## config.mk

```make
export PLATFORM = ihp-sg13g2
export DESIGN_NAME = elevator_ctrl_n
export DESIGN_NICKNAME = d
export VERILOG_FILES = /design/src/rtl/elevator_ctrl_n.sv
export SDC_FILE = /design/constraint.sdc
export NUM_CORES = 1
export LEC_CHECK = 0
export ABC_CLOCK_PERIOD_IN_PS = 2700
export BUFFER_PORTS_ARGS = -buffer_cell sg13g2_buf_2
export CAP_MARGIN = 20
export CELL_PAD_IN_SITES_DETAIL_PLACEMENT = 1
export CELL_PAD_IN_SITES_GLOBAL_PLACEMENT = 1
export CORE_MARGIN = 35
export CORE_UTILIZATION = 46
export DETAILED_ROUTE_END_ITERATION = 8
export GPL_TIMING_DRIVEN = 0
export PLACE_DENSITY = 0.86
export SYNTH_ARGS = -nofsm -noshare
export SYNTH_HDL_FRONTEND = slang
export SYNTH_SLANG_ARGS = --single-unit
```

## constraint.sdc

```tcl
create_clock -name clk -period 2.7 [get_ports clk]
set_input_delay 0.27 -clock clk [delete_from_list [all_inputs] [get_ports clk]]
set_output_delay 0.27 -clock clk [all_outputs]
set_load 0.05 [all_outputs]
```

## src/rtl/elevator_ctrl_n.sv

```systemverilog
// elevator_ctrl_n
// ---------------------------------------------------------------------------
// Parametrised N-floor elevator controller with a collective up/down sweep.
// Hall and car calls are latched into per-floor request registers that also
// drive the button LEDs. A shared down-counter times both the floor-to-floor
// travel (MOVE) and the door dwell (DOOR).
//
// Ports
//   clk        : single clock, rising edge
//   rst        : synchronous, active-high reset (wins over everything)
//   hall_up    : up hall calls per floor (top floor bit ignored)
//   hall_dn    : down hall calls per floor (floor 0 bit ignored)
//   car_call   : in-car floor buttons
//   door_hold  : while high in DOOR, reloads the dwell timer
//   up_led     : latched up requests (top bit always 0)
//   dn_led     : latched down requests (bit 0 always 0)
//   car_led    : latched car requests
//   door_open  : high while in DOOR
//   direction  : 00 idle, 01 up, 10 down
//   floor      : current floor index
//   dbg_state  : FSM state (0 IDLE, 1 MOVE, 2 DOOR)
//
// Handshake: there is no valid/ready pairing here; every input is a level
// sampled on each rising edge and every output is a flop.
// ---------------------------------------------------------------------------
module elevator_ctrl_n #(
  parameter int NFLOORS    = 4,
  parameter int FW         = 2,
  parameter int TRAVEL_CYC = 4,
  parameter int DOOR_CYC   = 3
) (
  input  logic               clk,
  input  logic               rst,
  input  logic [NFLOORS-1:0] hall_up,
  input  logic [NFLOORS-1:0] hall_dn,
  input  logic [NFLOORS-1:0] car_call,
  input  logic               door_hold,
  output logic [NFLOORS-1:0] up_led,
  output logic [NFLOORS-1:0] dn_led,
  output logic [NFLOORS-1:0] car_led,
  output logic               door_open,
  output logic [1:0]         direction,
  output logic [FW-1:0]      floor,
  output logic [1:0]         dbg_state
);

  typedef enum logic [1:0] {
    ST_IDLE = 2'd0,
    ST_MOVE = 2'd1,
    ST_DOOR = 2'd2
  } state_t;

  localparam logic [1:0] DIR_IDLE = 2'b00;
  localparam logic [1:0] DIR_UP   = 2'b01;
  localparam logic [1:0] DIR_DN   = 2'b10;

  // One counter serves both travel and dwell, so size it for the larger load.
  localparam int CMAX = (TRAVEL_CYC > DOOR_CYC) ? TRAVEL_CYC : DOOR_CYC;
  localparam int CW   = (CMAX > 1) ? $clog2(CMAX) : 1;
  localparam logic [CW-1:0] TRAVEL_LOAD = CW'(TRAVEL_CYC - 1);
  localparam logic [CW-1:0] DOOR_LOAD   = CW'(DOOR_CYC - 1);

  localparam logic [FW-1:0]      TOP_FLOOR = FW'(NFLOORS - 1);
  localparam logic [NFLOORS-1:0] UP_MASK   = {1'b0, {(NFLOORS-1){1'b1}}};
  localparam logic [NFLOORS-1:0] DN_MASK   = {{(NFLOORS-1){1'b1}}, 1'b0};

  state_t              state_q, state_d;
  logic [FW-1:0]       floor_q, floor_d;
  logic [1:0]          dir_q, dir_d;
  logic                door_open_q, door_open_d;
  logic [NFLOORS-1:0]  up_q, up_d, dn_q, dn_d, car_q, car_d;
  logic [CW-1:0]       cnt_q, cnt_d;

  // Combinational helpers
  logic [NFLOORS-1:0]  req_q;
  logic [NFLOORS-1:0]  fsel, nsel;
  logic [NFLOORS-1:0]  up_set, dn_set, car_set;
  logic [NFLOORS-1:0]  up_clr, dn_clr, car_clr;
  logic [FW-1:0]       nf;
  logic                ahead_nf, ahead_cur, stop_now, press;

  function automatic logic any_above(input logic [NFLOORS-1:0] r,
                                     input logic [FW-1:0] f);
    logic res;
    res = 1'b0;
    for (int i = 0; i < NFLOORS; i++) begin
      if (FW'(i) > f && r[i]) res = 1'b1;
    end
    return res;
  endfunction

  function automatic logic any_below(input logic [NFLOORS-1:0] r,
                                     input logic [FW-1:0] f);
    logic res;
    res = 1'b0;
    for (int i = 0; i < NFLOORS; i++) begin
      if (FW'(i) < f && r[i]) res = 1'b1;
    end
    return res;
  endfunction

  always_comb begin
    state_d     = state_q;
    floor_d     = floor_q;
    dir_d       = dir_q;
    door_open_d = door_open_q;
    cnt_d       = cnt_q;

    req_q   = up_q | dn_q | car_q;
    fsel    = NFLOORS'(1) << floor_q;
    up_set  = hall_up & UP_MASK;
    dn_set  = hall_dn & DN_MASK;
    car_set = car_call;
    up_clr  = '0;
    dn_clr  = '0;
    car_clr = '0;

    nf       = floor_q;
    nsel     = fsel;
    ahead_nf = 1'b0;
    stop_now = 1'b0;
    press    = 1'b0;
    ahead_cur = (dir_q == DIR_UP) ? any_above(req_q, floor_q) :
                (dir_q == DIR_DN) ? any_below(req_q, floor_q) : 1'b0;

    unique case (state_q)
      ST_IDLE: begin
        dir_d = DIR_IDLE;
        if (|(req_q & fsel)) begin
          state_d     = ST_DOOR;
          door_open_d = 1'b1;
          cnt_d       = DOOR_LOAD;
          up_clr      = fsel;
          dn_clr      = fsel;
          car_clr     = fsel;
        end else if (any_above(req_q, floor_q)) begin
          state_d = ST_MOVE;
          dir_d   = DIR_UP;
          cnt_d   = TRAVEL_LOAD;
        end else if (any_below(req_q, floor_q)) begin
          state_d = ST_MOVE;
          dir_d   = DIR_DN;
          cnt_d   = TRAVEL_LOAD;
        end
      end

      ST_MOVE: begin
        if (cnt_q != '0) begin
          cnt_d = cnt_q - CW'(1);
        end else begin
          // Step one floor; saturate at the ends so floor can never wrap.
          if (dir_q == DIR_UP && floor_q != TOP_FLOOR) nf = floor_q + FW'(1);
          if (dir_q == DIR_DN && floor_q != '0)        nf = floor_q - FW'(1);
          floor_d  = nf;
          nsel     = NFLOORS'(1) << nf;
          ahead_nf = (dir_q == DIR_UP) ? any_above(req_q, nf) : any_below(req_q, nf);
          stop_now = (|(car_q & nsel)) || !ahead_nf ||
                     ((dir_q == DIR_UP) ? |(up_q & nsel) : |(dn_q & nsel));
          if (stop_now) begin
            state_d     = ST_DOOR;
            door_open_d = 1'b1;
            cnt_d       = DOOR_LOAD;
            car_clr     = nsel;
            // Last stop of the sweep also serves the opposite hall call.
            if (dir_q == DIR_UP || !ahead_nf) up_clr = nsel;
            if (dir_q == DIR_DN || !ahead_nf) dn_clr = nsel;
          end else begin
            cnt_d = TRAVEL_LOAD;
          end
        end
      end

      ST_DOOR: begin
        // Calls that the open door already serves are swallowed and only
        // extend the dwell. With no direction both hall calls count.
        press   = |(car_call & fsel);
        car_set = car_set & ~fsel;
        if (dir_q != DIR_DN) begin
          press  = press | (|(up_set & fsel));
          up_set = up_set & ~fsel;
        end
        if (dir_q != DIR_UP) begin
          press  = press | (|(dn_set & fsel));
          dn_set = dn_set & ~fsel;
        end

        if (door_hold || press) begin
          cnt_d = DOOR_LOAD;
        end else if (cnt_q != '0) begin
          cnt_d = cnt_q - CW'(1);
        end else if (ahead_cur) begin
          state_d     = ST_MOVE;
          door_open_d = 1'b0;
          cnt_d       = TRAVEL_LOAD;
        end else begin
          // IDLE re-evaluates next edge: handles reversal and opposite calls here.
          state_d     = ST_IDLE;
          door_open_d = 1'b0;
          dir_d       = DIR_IDLE;
          cnt_d       = '0;
        end
      end

      default: begin
        state_d = ST_IDLE;
      end
    endcase

    up_d  = (up_q  | up_set)  & ~up_clr;
    dn_d  = (dn_q  | dn_set)  & ~dn_clr;
    car_d = (car_q | car_set) & ~car_clr;
  end

  always_ff @(posedge clk) begin
    if (rst) begin
      state_q     <= ST_IDLE;
      floor_q     <= '0;
      dir_q       <= DIR_IDLE;
      door_open_q <= 1'b0;
      up_q        <= '0;
      dn_q        <= '0;
      car_q       <= '0;
      cnt_q       <= '0;
    end else begin
      state_q     <= state_d;
      floor_q     <= floor_d;
      dir_q       <= dir_d;
      door_open_q <= door_open_d;
      up_q        <= up_d;
      dn_q        <= dn_d;
      car_q       <= car_d;
      cnt_q       <= cnt_d;
    end
  end

  assign up_led    = up_q;
  assign dn_led    = dn_q;
  assign car_led   = car_q;
  assign door_open = door_open_q;
  assign direction = dir_q;
  assign floor     = floor_q;
  assign dbg_state = state_q;

endmodule

```

======== Yosys cells after proc, flatten, opt, wreduce, memory -nomap -nowiden ========
Cells that the tools add are included.
word-level totals
  bits in read-only memories .............. 0
  RAM bits ................................ 0
  bits in latches ......................... 0
  memories ................................ 0
  word-level logic and storage cells ...... 182
  register bits ........................... 21
  output and inout bits ................... 19
  bits of input ports ..................... 15
operators by class
  bitwise operators ....................... 25
  divide/modulo/power cells ............... 0
  multipliers ............................. 0
  reductions and logical operators ........ 37
  order comparisons ....................... 12
  shift-type cells ........................ 2
  $add $sub $neg .......................... 3
  equality and inequality tests ........... 14
  muxes and demuxes ....................... 81
operator list
  cell                                                          count
  two-way mux 4 bit                                             14
  two-way mux 2 bit                                             24
  bitwise AND 4 bit                                             11
  two-way mux 1 bit                                             36
  OR reduction 4 bit                                            7
  one-hot mux 4 bit (2 select lines)                            3
  bitwise OR 4 bit                                              5
  inequality test 2 bit, second input constant                  8
  NOT 4 bit                                                     4
  logical AND 1 bit                                             14
  one-hot mux 2 bit (3 select lines)                            2
  bitwise AND 3 x 4 -> 4 bit                                    2
  greater-than comparator 2 bit, first input constant           4
  < comparator 1 x 2 -> 1 bit, first input constant             4
  left shift 1 x 2 -> 4 bit, first input constant               2
  AND reduction 6 bit                                           1
  nonzero test 2 bit                                            3
  logical OR 1 bit                                              5
  AND reduction 5 bit                                           1
  equality test 2 x 1 -> 1 bit, second input constant           2
  equality test 2 bit, second input constant                    2
  greater-than comparator 1 x 2 -> 1 bit, first input constant  2
  < comparator 2 bit, first input constant                      2
  inequality test 4 bit, second input constant                  1
  other kinds (12)                                              15

======== Depth between registers and ports, before layout ========
Gate-level depths: netlist (run 1).
  depth in word-level cells ............... 22
  mapped depth ............................ 10
  gate-level depth less buffers ........... 8

======== Worst setup path before layout (run 1) ========
OpenSTA, ideal clock, no wires.
  kind .................................... flip-flop to flip-flop
  start point ............................. register floor_q[0], in the netlist floor[0]
  end point ............................... register dn_q[2], in the netlist dn_led[2]
  cell stages (with the launch flop) ...... 11
  arrival ................................. 1.654 ns
  slack ................................... 0.907 ns
  path buffers ............................ 2
  period minus slack after synthesis ...... 1.793 ns
  library setup time ...................... 0.138 ns
  data required time ...................... 2.562 ns
  path through ............................ dfrbpq_1 buf_8 nand2b_2 o21ai_1 mux2_1 buf_4 mux2_1 a21o_1 a221oi_1 nor2_1 a221oi_1
between the ends
  word-level cells in the longest chain between the ends .. 22
  elaborated cells on any way between the ends .. 60
  those cells by class .................... add/sub (2); order compare (6); eq/ne (1); shift (2); mux (23); bitwise (9); reduce/logical (17)
RTL lines
  what                                                                           RTL line  text
  start, declared                                                                68        logic [FW-1:0] floor_q, floor_d;
  start signal, assigned                                                         226       floor_q <= floor_d;
  parallel branches: the longest is 21 deep, another holds adder 2 x 1 -> 2 bit  -
  bitwise AND 4 bit (*)                                                          210       dn_d = (dn_q | dn_set) & ~dn_clr;
  end signal, assigned                                                           230       dn_q <= dn_d;
  end, declared                                                                  71        logic [NFLOORS-1:0] up_q, up_d, dn_q, dn_d, car_q, car_d;
Every way passes the cells marked *. The select of a mux whose other input is x is not followed.
A chain may end at the register's enable or synchronous reset.

======== Worst setup path after layout (run 1) ========
  start point ............................. register dir_q[1], in the netlist direction[1]
  end point ............................... register dn_q[2], in the netlist dn_led[2]
between the ends
  word-level cells in the longest chain between the ends .. 22
  elaborated cells on any way between the ends .. 53
  those cells by class .................... order compare (6); eq/ne (3); shift (1); mux (22); bitwise (6); reduce/logical (15)
RTL lines
  what                                                                                   RTL line       text
  start, declared                                                                        69             logic [1:0] dir_q, dir_d;
  start signal, assigned                                                                 227            dir_q <= dir_d;
  equality test 2 x 1 -> 1 bit                                                           152, 156, 158
  logical AND 1 bit                                                                      152            if (dir_q == DIR_UP && floor_q != TOP_FLOOR) nf = floor_q + FW'(1);
  two-way mux 2 bit                                                                      152
  two-way mux 2 bit                                                                      153            if (dir_q == DIR_DN && floor_q != '0) nf = floor_q - FW'(1);
  two-way mux 2 bit                                                                      148            if (cnt_q != '0) begin
  two-way mux 2 bit                                                                      126            unique case (state_q)
  < comparator 1 x 2 -> 1 bit or greater-than comparator 1 x 2 -> 1 bit (tied branches)  97, 87
  logical AND 1 bit, on equally long branches                                            97, 87
  [... 6 more ...]                                                                       -
  logical NOT 1 bit                                                                      157, 166
  logical OR 1 bit, on equally long branches                                             166, 157
  two-way mux 4 bit or logical OR 1 bit (tied branches)                                  166, 157
  two-way mux 4 bit                                                                      159            if (stop_now) begin
  two-way mux 4 bit                                                                      148
  one-hot mux 4 bit (2 select lines)                                                     126
  NOT 4 bit                                                                              210
  bitwise AND 4 bit (*)                                                                  210
Mark *: on every way between the ends. The rest lies on a longest branch, timed or not. The select of a mux whose other input is x is not followed.

==> run metrics, run 1 <==
Fmax=~440 MHz; crit-path max FO=8; Reg2Reg Launch Point=direction[1]; Worst-Skew Late Latency=about 0.19 ns; Tightest Hold Check Type=primary input to flop; pin count of the biggest net entering global routing=9; Die Wd=151 um; placed instance count=between 200 and 300; GRT Total Usage=0.0477; DR iter-0 viols=about 120; # rows=20; CP max stage cell=a221oi_1; post-synth top area share=0.342; clock group share of total power=0.102; drt total wl=8090 um; Final period util=0.837; status=complete, no violations; Num CTS Buffers=5; Peak VDD IR=roughly 4 mV; area leader, netlist=dfrbpq_1; Clock Tree Buf Depth=2; Post-synth top cells=25 x a21oi_1, 24 x nand2_1, 24 x nor2_1, 24 x o21ai_1, 21 x dfrbpq_1; number of global-route vias before repair=1869; Cells after Synth=about 230; flip-flop and latch count after synthesis=21; Syn Std Cell Area=3010 um^2; IO Pins=34; Flop pwr share=0.388; worst hold start=hall_up[0]; area of the multi-input gates=between 1500 and 2000 um^2; leakage=140 nW; largest cells by area after synthesis=dfrbpq_1 34%, a21oi_1 7.5%, o21ai_1 7.2%, a21o_1 5.9%, nand2_1 5.8%; max-fanout violation count=0; main flop type after synthesis=dfrbpq_1; post_cts resized=0; PortBufs=31; CP top delay family=compound AO/OA/AOI/OAI gates; clock slew at reported path FFs=about 0.050 ns; ANT cells=0; global-route wire length before repair=around 12000 um; slowest stage delay, CP=around 0.39 ns; max-cap violation count=0; CP bufs+invs=4; Final #Nets=312; GP Congestion=slightly below 0.5; die area=between 20000 and 25000 um^2; total negative setup slack=0 ns; Logic pwr share=0.509; Vias/cell=just over 6; P_int=~0.00084 W; Area Overhead vs Synth=19.1%; DP Wirelength=between 6000 and 7000 um; grt ovf=0; Critical Path AT=between 2 and 2.5 ns; # Taps=0; syn_area_per_cell=between 10 and 15 um^2; Slew Viols, Final=0; count leader, synth=a21oi_1; PD cells=approximately 400 nW/um^2; Final WS setup=0.440 ns; Initial Util=0.493; post-route insts no fill=between 200 and 300; hold path endpoint=up_led[0]; Yosys cell types=26; vias=roughly 1800; H-Tree Depth=2; CTS tree=done; Clock Skew=around 0.002 ns; CP Class=flop to flop; Worst Tran Pin Value=~0.49 ns; critical path launch point type=flop; sequential cell area=a little over 1000 um^2; worst reg-to-reg setup slack=roughly 0.44 ns; worst-path cell chain=buf_8 > buf_1 > nand2b_1 > o21ai_1 > mux2_1 > buf_4 > buf_1 > mux2_1 > a21o_1 > a221oi_1 > nor2_1 > a221oi_1; RSZ-0062 raised after global routing=false; switching portion of total power=0.413; NetSw=slightly below 0.0006 W; postcts setup bufs=0; DR pass1 iterations=4; R2R Path End=dn_led[2]; Final setup viols=0; Worst Path Required=about 2.8 ns; antenna violations before repair=0; die height=between 150 and 200 um; fraction of layout cells with a size suffix above 1=0.134; synth warn=1; clock sink total=21; Period minus WS final=about 2.3 ns; core area=approximately 6100 um^2; Layout fillers=approximately 470; Clock Tree Root=buf_4; crit path capture type=flop; Fin. Hold Viols=0; FF-to-FF path depth=12; worst rel slew slack=0.803; worst slack, placed=between 0.4 and 0.5 ns; # DRC=0; Final ANT Viol Nets=0; # hold bufs at CTS=0; worst hold path cell count=3; register area share after synthesis=0.342; DR WL/cell=roughly 27 um
## worst max path at each step
| stage | to | slack (ns) | start | cells past startpoint |
|---|---|---|---|---|
| 3_3_place_gp | dn_led[2] | 0.74 | floor[0] | 10 |
| 3_5_place_dp | dn_led[2] | 0.47 | direction[1] | 12 |
| 2_1_floorplan | dn_led[2] | 0.91 | floor[0] | 10 |
| 4_1_cts | dn_led[2] | 0.45 | direction[1] | 12 |
| 6_report | dn_led[2] | 0.44 | direction[1] | 12 |
| 5_1_grt | dn_led[2] | 0.29 | direction[1] | 12 |
## flip-flops by register name (all words and copies together), names as in the netlist
| signal | flops |
|---|---|
| floor | 2 |
| up_led | 4 |
| dn_led | 4 |
| cnt_q | 2 |
| direction | 2 |
| dbg_state | 2 |
| car_led | 4 |
| door_open | 1 |
## layout by cell type, fill, tap and decap left out, types with 8 or more instances in the layout
cell type  synthesis  layout
a21o_1            14      14
a21oi_1           25      25
a221oi_1           8       8
buf_1              6      14
buf_2              0      31
dfrbpq_1          21      21
inv_1             13      16
nand2_1           24      24
nand2b_1          10      10
nor2_1            24      24
nor3_1            16      16
o21ai_1           24      24
tiehi              1      21
## area by class of cell
cell class | instances | area share
plain buffers | 9 | 0.0294
clock buffers | 5 | 0.0203
clock inverters | 3 | 0.00456
inverters | 13 | 0.0198
multi-input cells | 187 | 0.501
flip-flops and latches | 21 | 0.287
tie cells | 21 | 0.0426
repair buffers | 39 | 0.0948
## worst min-delay path, cell delays in order
cell     delay (ns)
buf_2          0.06
a21oi_1        0.07
nor2_1         0.03
## power groups by stage
stage	combinational, W	sequential, W	clock [W]
final	0.000730	0.000556	0.000147
after global routing	0.000787	0.000562	0.000162
after CTS	0.000726	0.000556	0.000153
after detailed placement	0.000723	0.000562	0
after floorplan	0.000434	0.000639	0
after global placement	0.000706	0.000559	0
## stage by stage
| stage | hold WS (ns) | utilization | power, W | instance area [um^2] |
|---|---|---|---|---|
| floorplan | 0.384 | - | 0.00107 | 3150 |
| global placement | 0.270 | 0.563 | 0.00127 | 3430 |
| detailed placement | 0.282 | 0.573 | 0.00128 | 3490 |
| CTS | 0.262 | 0.587 | 0.00144 | 3580 |
| global route | 0.264 | 0.587 | 0.00151 | 3580 |
| finish | 0.271 | 0.587 | 0.00143 | 3580 |
## cell families (layout without fill, tap and decap cells)
| kind of cell | count (synthesis) | in the layout | synth area share |
|---|---|---|---|
| AO/OA/AOI/OAI | 76 | 76 | 0.264 |
| XOR/XNOR | 1 | 1 | 0.00483 |
| buffers and inverters | 22 | 69 | 0.0585 |
| flip-flops | 21 | 21 | 0.342 |
| multiplexers | 4 | 4 | 0.0308 |
| other | 1 | 21 | 0.00241 |
| AND/OR/NAND/NOR | 106 | 106 | 0.298 |
## per-layer routing
layer   GRT usage  wire length [um]
Metal3     0.0811              3780
Metal4   0.000996               235
Metal5          0                 0
Metal2      0.112              4080
Note: power is estimated with default switching activity, not from simulation.
==> run 2: changes to the inputs <==
==> config.mk (replaced) <==
export PLATFORM = ihp-sg13g2
export DESIGN_NAME = elevator_ctrl_n
export DESIGN_NICKNAME = d
export VERILOG_FILES = /design/src/rtl/elevator_ctrl_n.sv
export SDC_FILE = /design/constraint.sdc
export NUM_CORES = 1
export LEC_CHECK = 0
export ABC_CLOCK_PERIOD_IN_PS = 2150
export BUFFER_PORTS_ARGS = -buffer_cell sg13g2_buf_2
export CAP_MARGIN = 20
export CELL_PAD_IN_SITES_DETAIL_PLACEMENT = 1
export CELL_PAD_IN_SITES_GLOBAL_PLACEMENT = 1
export CORE_MARGIN = 35
export CORE_UTILIZATION = 43
export DETAILED_ROUTE_END_ITERATION = 8
export GPL_TIMING_DRIVEN = 0
export PLACE_DENSITY = 0.81
export SYNTH_ARGS = -nofsm -noshare
export SYNTH_HDL_FRONTEND = slang
export SYNTH_SLANG_ARGS = --single-unit
==> constraint.sdc (replaced) <==
create_clock -name clk -period 2.15 [get_ports clk]
set_input_delay 0.215 -clock clk [delete_from_list [all_inputs] [get_ports clk]]
set_output_delay 0.215 -clock clk [all_outputs]
set_load 0.05 [all_outputs]
==> run metrics, run 2 (synthesis results as in run 1) <==
Metal3 wire length=3810 um (was 3780 um); Tot Pwr=0.00182 W (was 0.00143 W); Clock Tree Root=buf_4 (unchanged); WL Metal2=4290 um (was 4080 um); fraction of layout cells with a size suffix above 1=0.147 (was 0.134); Flop pwr share=0.384 (was 0.388); # DRC=0 (unchanged); Metal2 usage=0.111 (was 0.112); final hold slack=0.210 ns (was 0.271 ns); DP Wirelength=6880 um (was 6690 um); PortBufs=31 (unchanged); global-route wire length before repair=12600 um (was 12100 um); grt ovf=0 (unchanged); Peak VDD IR=3.57 mV (was 3.94 mV); Final #Nets=313 (was 312); switching portion of total power=0.413 (about the same); clock group share of total power=0.100 (was 0.102); DR pass1 iterations=4 (unchanged); max-fanout violation count=0 (unchanged); core area=6630 um^2 (was 6100 um^2); # hold bufs at CTS=0 (unchanged); Clock Skew=0.00587 ns (was 0.00200 ns); most frequent cells in the layout=34 x buf_2, 25 x a21oi_1, 24 x o21ai_1, 24 x nand2_1, 24 x nor2_1 (was 31 x buf_2, 25 x a21oi_1, 24 x o21ai_1, 24 x nand2_1, 24 x nor2_1); GRT Max-Usage Layer=Metal2 (unchanged); Metal3 global-route usage=0.0789 (was 0.0811); GP Congestion=0.482 (was 0.489); Final ANT Viol Nets=0 (unchanged); Core Util, Final=0.543 (was 0.587); pin count of the biggest net entering global routing=9 (unchanged); # rows=21 (was 20); die height=154 um (was 151 um); leakage=171 nW (was 140 nW); Metal4 routed wirelength=240 um (was 235 um); Vias/cell=6.10 (was 6.16); GR Layer Usage Metal4=0 (was 0.000996); max-cap violation count=0 (unchanged); Worst Path Required=2.21 ns (was 2.75 ns); ANT cells=0 (unchanged); Fin. Hold Viols=0 (unchanged); Final period util=0.930 (was 0.837); antenna violations before repair=0 (unchanged); Num CTS Buffers=5 (unchanged); Fmax=500 MHz (was 442 MHz); number of global-route vias before repair=1933 (was 1869); die area=23600 um^2 (was 22800 um^2); clock slew at reported path FFs=0.05 ns (about the same); Die Wd=154 um (was 151 um); Area Overhead vs Synth=19.7% (was 19.1%); PD cells=505 nW/um^2 (was 400 nW/um^2); NetSw=0.000751 W (was 0.000591 W); GRT Total Usage=0.0466 (was 0.0477); Clock Tree Buf Depth=2 (unchanged); # Taps=0 (unchanged); critical path launch point type=flop (unchanged); Initial Util=0.453 (was 0.493); RSZ-0062 raised after global routing=false (unchanged); status=complete, no violations (unchanged); H-Tree Depth=2 (unchanged); drt total wl=8350 um (was 8090 um); vias=1824 (was 1836); Period minus WS final=2.00 ns (was 2.26 ns); Placed Area=3490 um^2 (unchanged); Final setup viols=0 (unchanged); post-route cell area=3600 um^2 (was 3580 um^2); CTS tree=done (unchanged); clock sink total=21 (unchanged); Tightest Hold Check Type=primary input to flop (unchanged); Logic pwr share=0.516 (was 0.509); Worst-Skew Late Latency=0.19 ns (about the same); crit-path max FO=8 (unchanged); DR WL/cell=27.9 um (was 27.1 um); total negative setup slack=0 ns (unchanged); Worst Tran Pin Value=0.452 ns (was 0.493 ns); worst rel slew slack=0.820 (was 0.803); Slew Viols, Final=0 (unchanged); CP Class=flop to flop (unchanged); crit path capture type=flop (unchanged); IO Pins=34 (unchanged); Critical Path AT=2.06 ns (was 2.31 ns); commonest non-fill, non-tap cell in the layout=buf_2 (unchanged); DR iter-0 viols=93 (was 116); P_int=0.00107 W (was 0.000841 W)
-- run 2: changes by cell type in the layout (fill, tap and decap cells not counted), sizes merged --
cell / delta
buf: +1
-- run 2: through the flow --
| stage | instances | worst slack (ns) |
|---|---|---|
| final | 299 | 0.151 |
| after global routing | 299 | 0.0175 |
| after CTS | 299 | 0.000127 |
| after detailed placement | 290 | -0.173 |
| after global placement | 282 | 0.181 |
| after floorplan | 251 | 0.357 |
-- run 2: final timing paths --
path / slack (ns) / to / cells past startpoint / from
min reg2reg: 0.29 / dn_led[0] / 2 / dn_led[0]
max reg2reg: 0.15 / door_open / 12 / floor[0]
min: 0.21 / car_led[0] / 3 / car_call[0]
max: 0.15 / door_open / 12 / floor[0]
-- run 2: cell type report --
type,instances,area [um^2]
fill,529,3030
timing repair buffer,40,352
inverter,13,70.8
buffer,9,105
multi-input combinational,187,1800
clock buffer,5,72.6
clock inverter,3,16.3
sequential,21,1030
tie,21,152
-- run 2: power groups by stage --
stage | Clock [W] | Combinational (W) | Sequential [W]
3_3_place_gp | 0 | 0.000893 | 0.000702
5_1_grt | 0.000203 | 0.00101 | 0.000708
6_report | 0.000182 | 0.000938 | 0.000698
4_1_cts | 0.000188 | 0.000930 | 0.000698
3_5_place_dp | 0 | 0.000917 | 0.000705
2_1_floorplan | 0 | 0.000545 | 0.000802
-- run 2: critical path: stages, from the launching register on --
cell,delay [ns]
dfrbpq_1,0.21
buf_8,0.09
buf_1,0.17
a21o_1,0.16
mux2_1,0.10
buf_4,0.10
buf_2,0.13
mux2_1,0.19
a21o_1,0.12
a221oi_1,0.23
buf_2,0.17
nand2b_1,0.11
a21oi_1,0.08
-- run 2: repair_timing --
item                       in CTS  in global routing
setup buffers                   1                  0
cloned                          0                  0
setup endpoints to repair      10                 11
pin swaps                       1                  1
gates resized for setup         0                  3
-- run 2: layer usage --
| layer | part of all wire | up-vias |
|---|---|---|
| Metal1 | - | 940 |
| Metal2 | 0.51 | 843 |
| Metal3 | 0.46 | 41 |
| Metal4 | 0.029 | 0 |
| Metal5 | 0 | - |
==> run 3: changes to the inputs <==
--- a/config.mk
+++ b/config.mk
@@ -5,16 +5,17 @@
 export SDC_FILE = /design/constraint.sdc
 export NUM_CORES = 1
 export LEC_CHECK = 0
+export ABC_AREA = 1
 export ABC_CLOCK_PERIOD_IN_PS = 2150
 export BUFFER_PORTS_ARGS = -buffer_cell sg13g2_buf_2
 export CAP_MARGIN = 20
 export CELL_PAD_IN_SITES_DETAIL_PLACEMENT = 1
 export CELL_PAD_IN_SITES_GLOBAL_PLACEMENT = 1
 export CORE_MARGIN = 35
-export CORE_UTILIZATION = 43
+export CORE_UTILIZATION = 42
 export DETAILED_ROUTE_END_ITERATION = 8
 export GPL_TIMING_DRIVEN = 0
-export PLACE_DENSITY = 0.81
+export PLACE_DENSITY = 0.82
 export SYNTH_ARGS = -nofsm -noshare
 export SYNTH_HDL_FRONTEND = slang
 export SYNTH_SLANG_ARGS = --single-unit
==> run metrics, run 3 <==
status=complete, no violations (unchanged); main flop type after synthesis=dfrbpq_1 (unchanged); commonest non-fill, non-tap cell in the layout=nand2_1 (was buf_2); Peak VDD IR=3.79 mV (was 3.57 mV); worst rel slew slack=0.876 (was 0.820); Final WS setup=0.342 ns (was 0.151 ns); drt total wl=7210 um (was 8350 um); Cells after Synth=231 (unchanged); Yosys cell types=24 (was 26); H-Tree Depth=2 (unchanged); GRT Total Usage=0.0418 (was 0.0466); PortBufs=31 (unchanged); pin count of the biggest net entering global routing=9 (unchanged); Worst path most repeated cell=nand2_1; clock slew at reported path FFs=0.05 ns (about the same); Final ANT Viol Nets=0 (unchanged); flip-flop and latch count after synthesis=21 (unchanged); synth warn=1 (unchanged); clock sink total=21 (unchanged); Critical Path AT=1.87 ns (was 2.06 ns); total negative setup slack=0 ns (unchanged); post-synth top area share=0.368 (was 0.342); # rows=20 (was 21); PD cells=493 nW/um^2 (was 505 nW/um^2); vias=1670 (was 1824); number of global-route vias before repair=1831 (was 1933); count leader, synth=nand2_1 (was a21oi_1); GP Congestion=0.506 (was 0.482); critical path launch point type=flop (unchanged); Final setup viols=0 (unchanged); postcts setup bufs=0 (was 1); CP max stage cell=dfrbpq_1 (was a221oi_1); slowest stage delay, CP=0.20 ns (was 0.23 ns); DP Wirelength=6030 um (was 6880 um); Post-synth top cells=42 x nand2_1, 33 x nor2_1, 24 x a21oi_1, 23 x inv_1, 21 x dfrbpq_1 (was 25 x a21oi_1, 24 x nand2_1, 24 x nor2_1, 24 x o21ai_1, 21 x dfrbpq_1); CP Class=flop to flop (unchanged); # DRC=0 (unchanged); Tightest Hold Check Type=primary input to flop (unchanged); max-fanout violation count=0 (unchanged); CTS tree=done (unchanged); Area Overhead vs Synth=19.5% (was 19.7%); post_cts resized=0 (unchanged); leakage=159 nW (was 171 nW); die area=23000 um^2 (was 23600 um^2); ANT cells=0 (unchanged); crit-path max FO=8 (unchanged); Clock Skew=0.00515 ns (was 0.00587 ns); largest cells by area after synthesis=dfrbpq_1 37%, nand2_1 11%, nor2_1 8.6%, a21oi_1 7.8%, nand3_1 6.2% (was dfrbpq_1 34%, a21oi_1 7.5%, o21ai_1 7.2%, a21o_1 5.9%, nand2_1 5.8%); core area=6130 um^2 (was 6630 um^2); Num CTS Buffers=5 (unchanged); fraction of layout cells with a size suffix above 1=0.184 (was 0.147); crit path capture type=flop (unchanged); Vias/cell=5.68 (was 6.10); Syn Std Cell Area=2790 um^2 (was 3010 um^2); DR WL/cell=24.5 um (was 27.9 um); Initial Util=0.455 (was 0.453); register area share after synthesis=0.368 (was 0.342); DR iter-0 viols=72 (was 93); Period minus WS final=1.81 ns (was 2.00 ns); area leader, netlist=dfrbpq_1 (unchanged); worst-path cell chain=buf_8 > nor2_2 > inv_2 > nand2_2 > nand3_1 > nand2_2 > buf_1 > nand3_1 > a21oi_2 > nand2_1 > a21oi_2 > nand2_1 > nand2_1 > nor2_1 > and2_1 > nor3_1 (was buf_8 > buf_1 > a21o_1 > mux2_1 > buf_4 > buf_2 > mux2_1 > a21o_1 > a221oi_1 > buf_2 > nand2b_1 > a21oi_1); worst slack, placed=0.347 ns (was -0.173 ns); Worst Tran Pin Value=0.310 ns (was 0.452 ns); Clock Tree Buf Depth=2 (unchanged); # Taps=0 (unchanged); Worst-Skew Late Latency=0.19 ns (about the same); Fmax=553 MHz (was 500 MHz); Die Wd=152 um (was 154 um); # hold bufs at CTS=0 (unchanged); die height=152 um (was 154 um); IO Pins=34 (unchanged); RSZ-0062 raised after global routing=false (unchanged); max-cap violation count=0 (unchanged); grt ovf=0 (unchanged); global-route wire length before repair=11200 um (was 12600 um); antenna violations before repair=0 (unchanged); most frequent cells in the layout=42 x nand2_1, 33 x nor2_1, 31 x buf_2 (was 34 x buf_2, 25 x a21oi_1, 24 x o21ai_1, 24 x nand2_1, 24 x nor2_1); Final #Nets=308 (was 313); Final period util=0.841 (was 0.930); syn_area_per_cell=12.1 um^2 (was 13.0 um^2); Clock Tree Root=buf_4 (unchanged); DR pass1 iterations=4 (unchanged); Worst Path Required=2.21 ns (about the same); Fin. Hold Viols=0 (unchanged); worst reg-to-reg setup slack=0.34 ns (was 0.15 ns); Slew Viols, Final=0 (unchanged)
-- run 3: cell count changes after synthesis, sizes merged, moves of 7 or more --
cell	change
nand2	+28
inv	+13
nand3	+12
a21o	-11
nor2	+11
o21ai	-11
nand2b	-9
buf	-7
-- run 3: path summary, 6_finish.rpt --
path / from / to / cells after the start
worst min-delay path: rst / door_open / 2
worst max-delay path: floor[0] / dn_led[1] / 16
worst max register to register: floor[0] / dn_led[1] / 16
worst min register to register: dn_led[0] / dn_led[0] / 1
-- run 3: final cells by class --
| class | count | area, um^2 |
|---|---|---|
| plain buffers | 2 | 30.8 |
| clock buffers | 5 | 72.6 |
| clock inverters | 3 | 16.3 |
| fillers | 473 | 2800 |
| inverters | 26 | 151 |
| multi-input cells | 181 | 1570 |
| flip-flops and latches | 21 | 1030 |
| tie cells | 21 | 152 |
| repair buffers | 35 | 310 |
-- run 3: cell families after synthesis --
kind of cell,Yosys count,share of synthesized area
AND/OR/NAND/NOR,136,0.405
AO/OA/AOI/OAI,45,0.159
buffers and inverters,28,0.0650
flip-flops,21,0.368
other,1,0.00260
-- run 3: report_power, final --
part / switching [W] / total (W) / internal [W]
clock: 0.0000916 / 0.000182 / 0.0000899
combinational: 0.000536 / 0.000770 / 0.000234
sequential: 0.0000538 / 0.000695 / 0.000641
total: 0.000682 / 0.00165 / 0.000965
-- run 3: critical path: cells and delay by family (launching register included) --
family	cells	cell delay, ns
flip-flops	1	0.20
AND/OR/NAND/NOR	11	0.95
buffers and inverters	3	0.36
AO/OA/AOI/OAI	2	0.18
-- run 3: routing by layer --
metal   routed length, um  vias up  track usage  part of all wire
Metal1                  -      887            -                 -
Metal2               3410      751       0.0941              0.47
Metal3               3610       32       0.0749              0.50
Metal4                191        0            0             0.026
Metal5                  0        -            0                 0
-- run 3: metrics by stage --
step                      hold WS [ns]  cell area (um^2)  instances  total power, W   util
after floorplan                  0.268              2940        251         0.00124      -
after global placement           0.278              3220        282         0.00146  0.525
after detailed placement         0.285              3250        286         0.00147  0.530
after CTS                        0.204              3340        294         0.00166  0.544
after global routing             0.198              3340        294         0.00176  0.544
final                            0.205              3340        294         0.00165  0.544
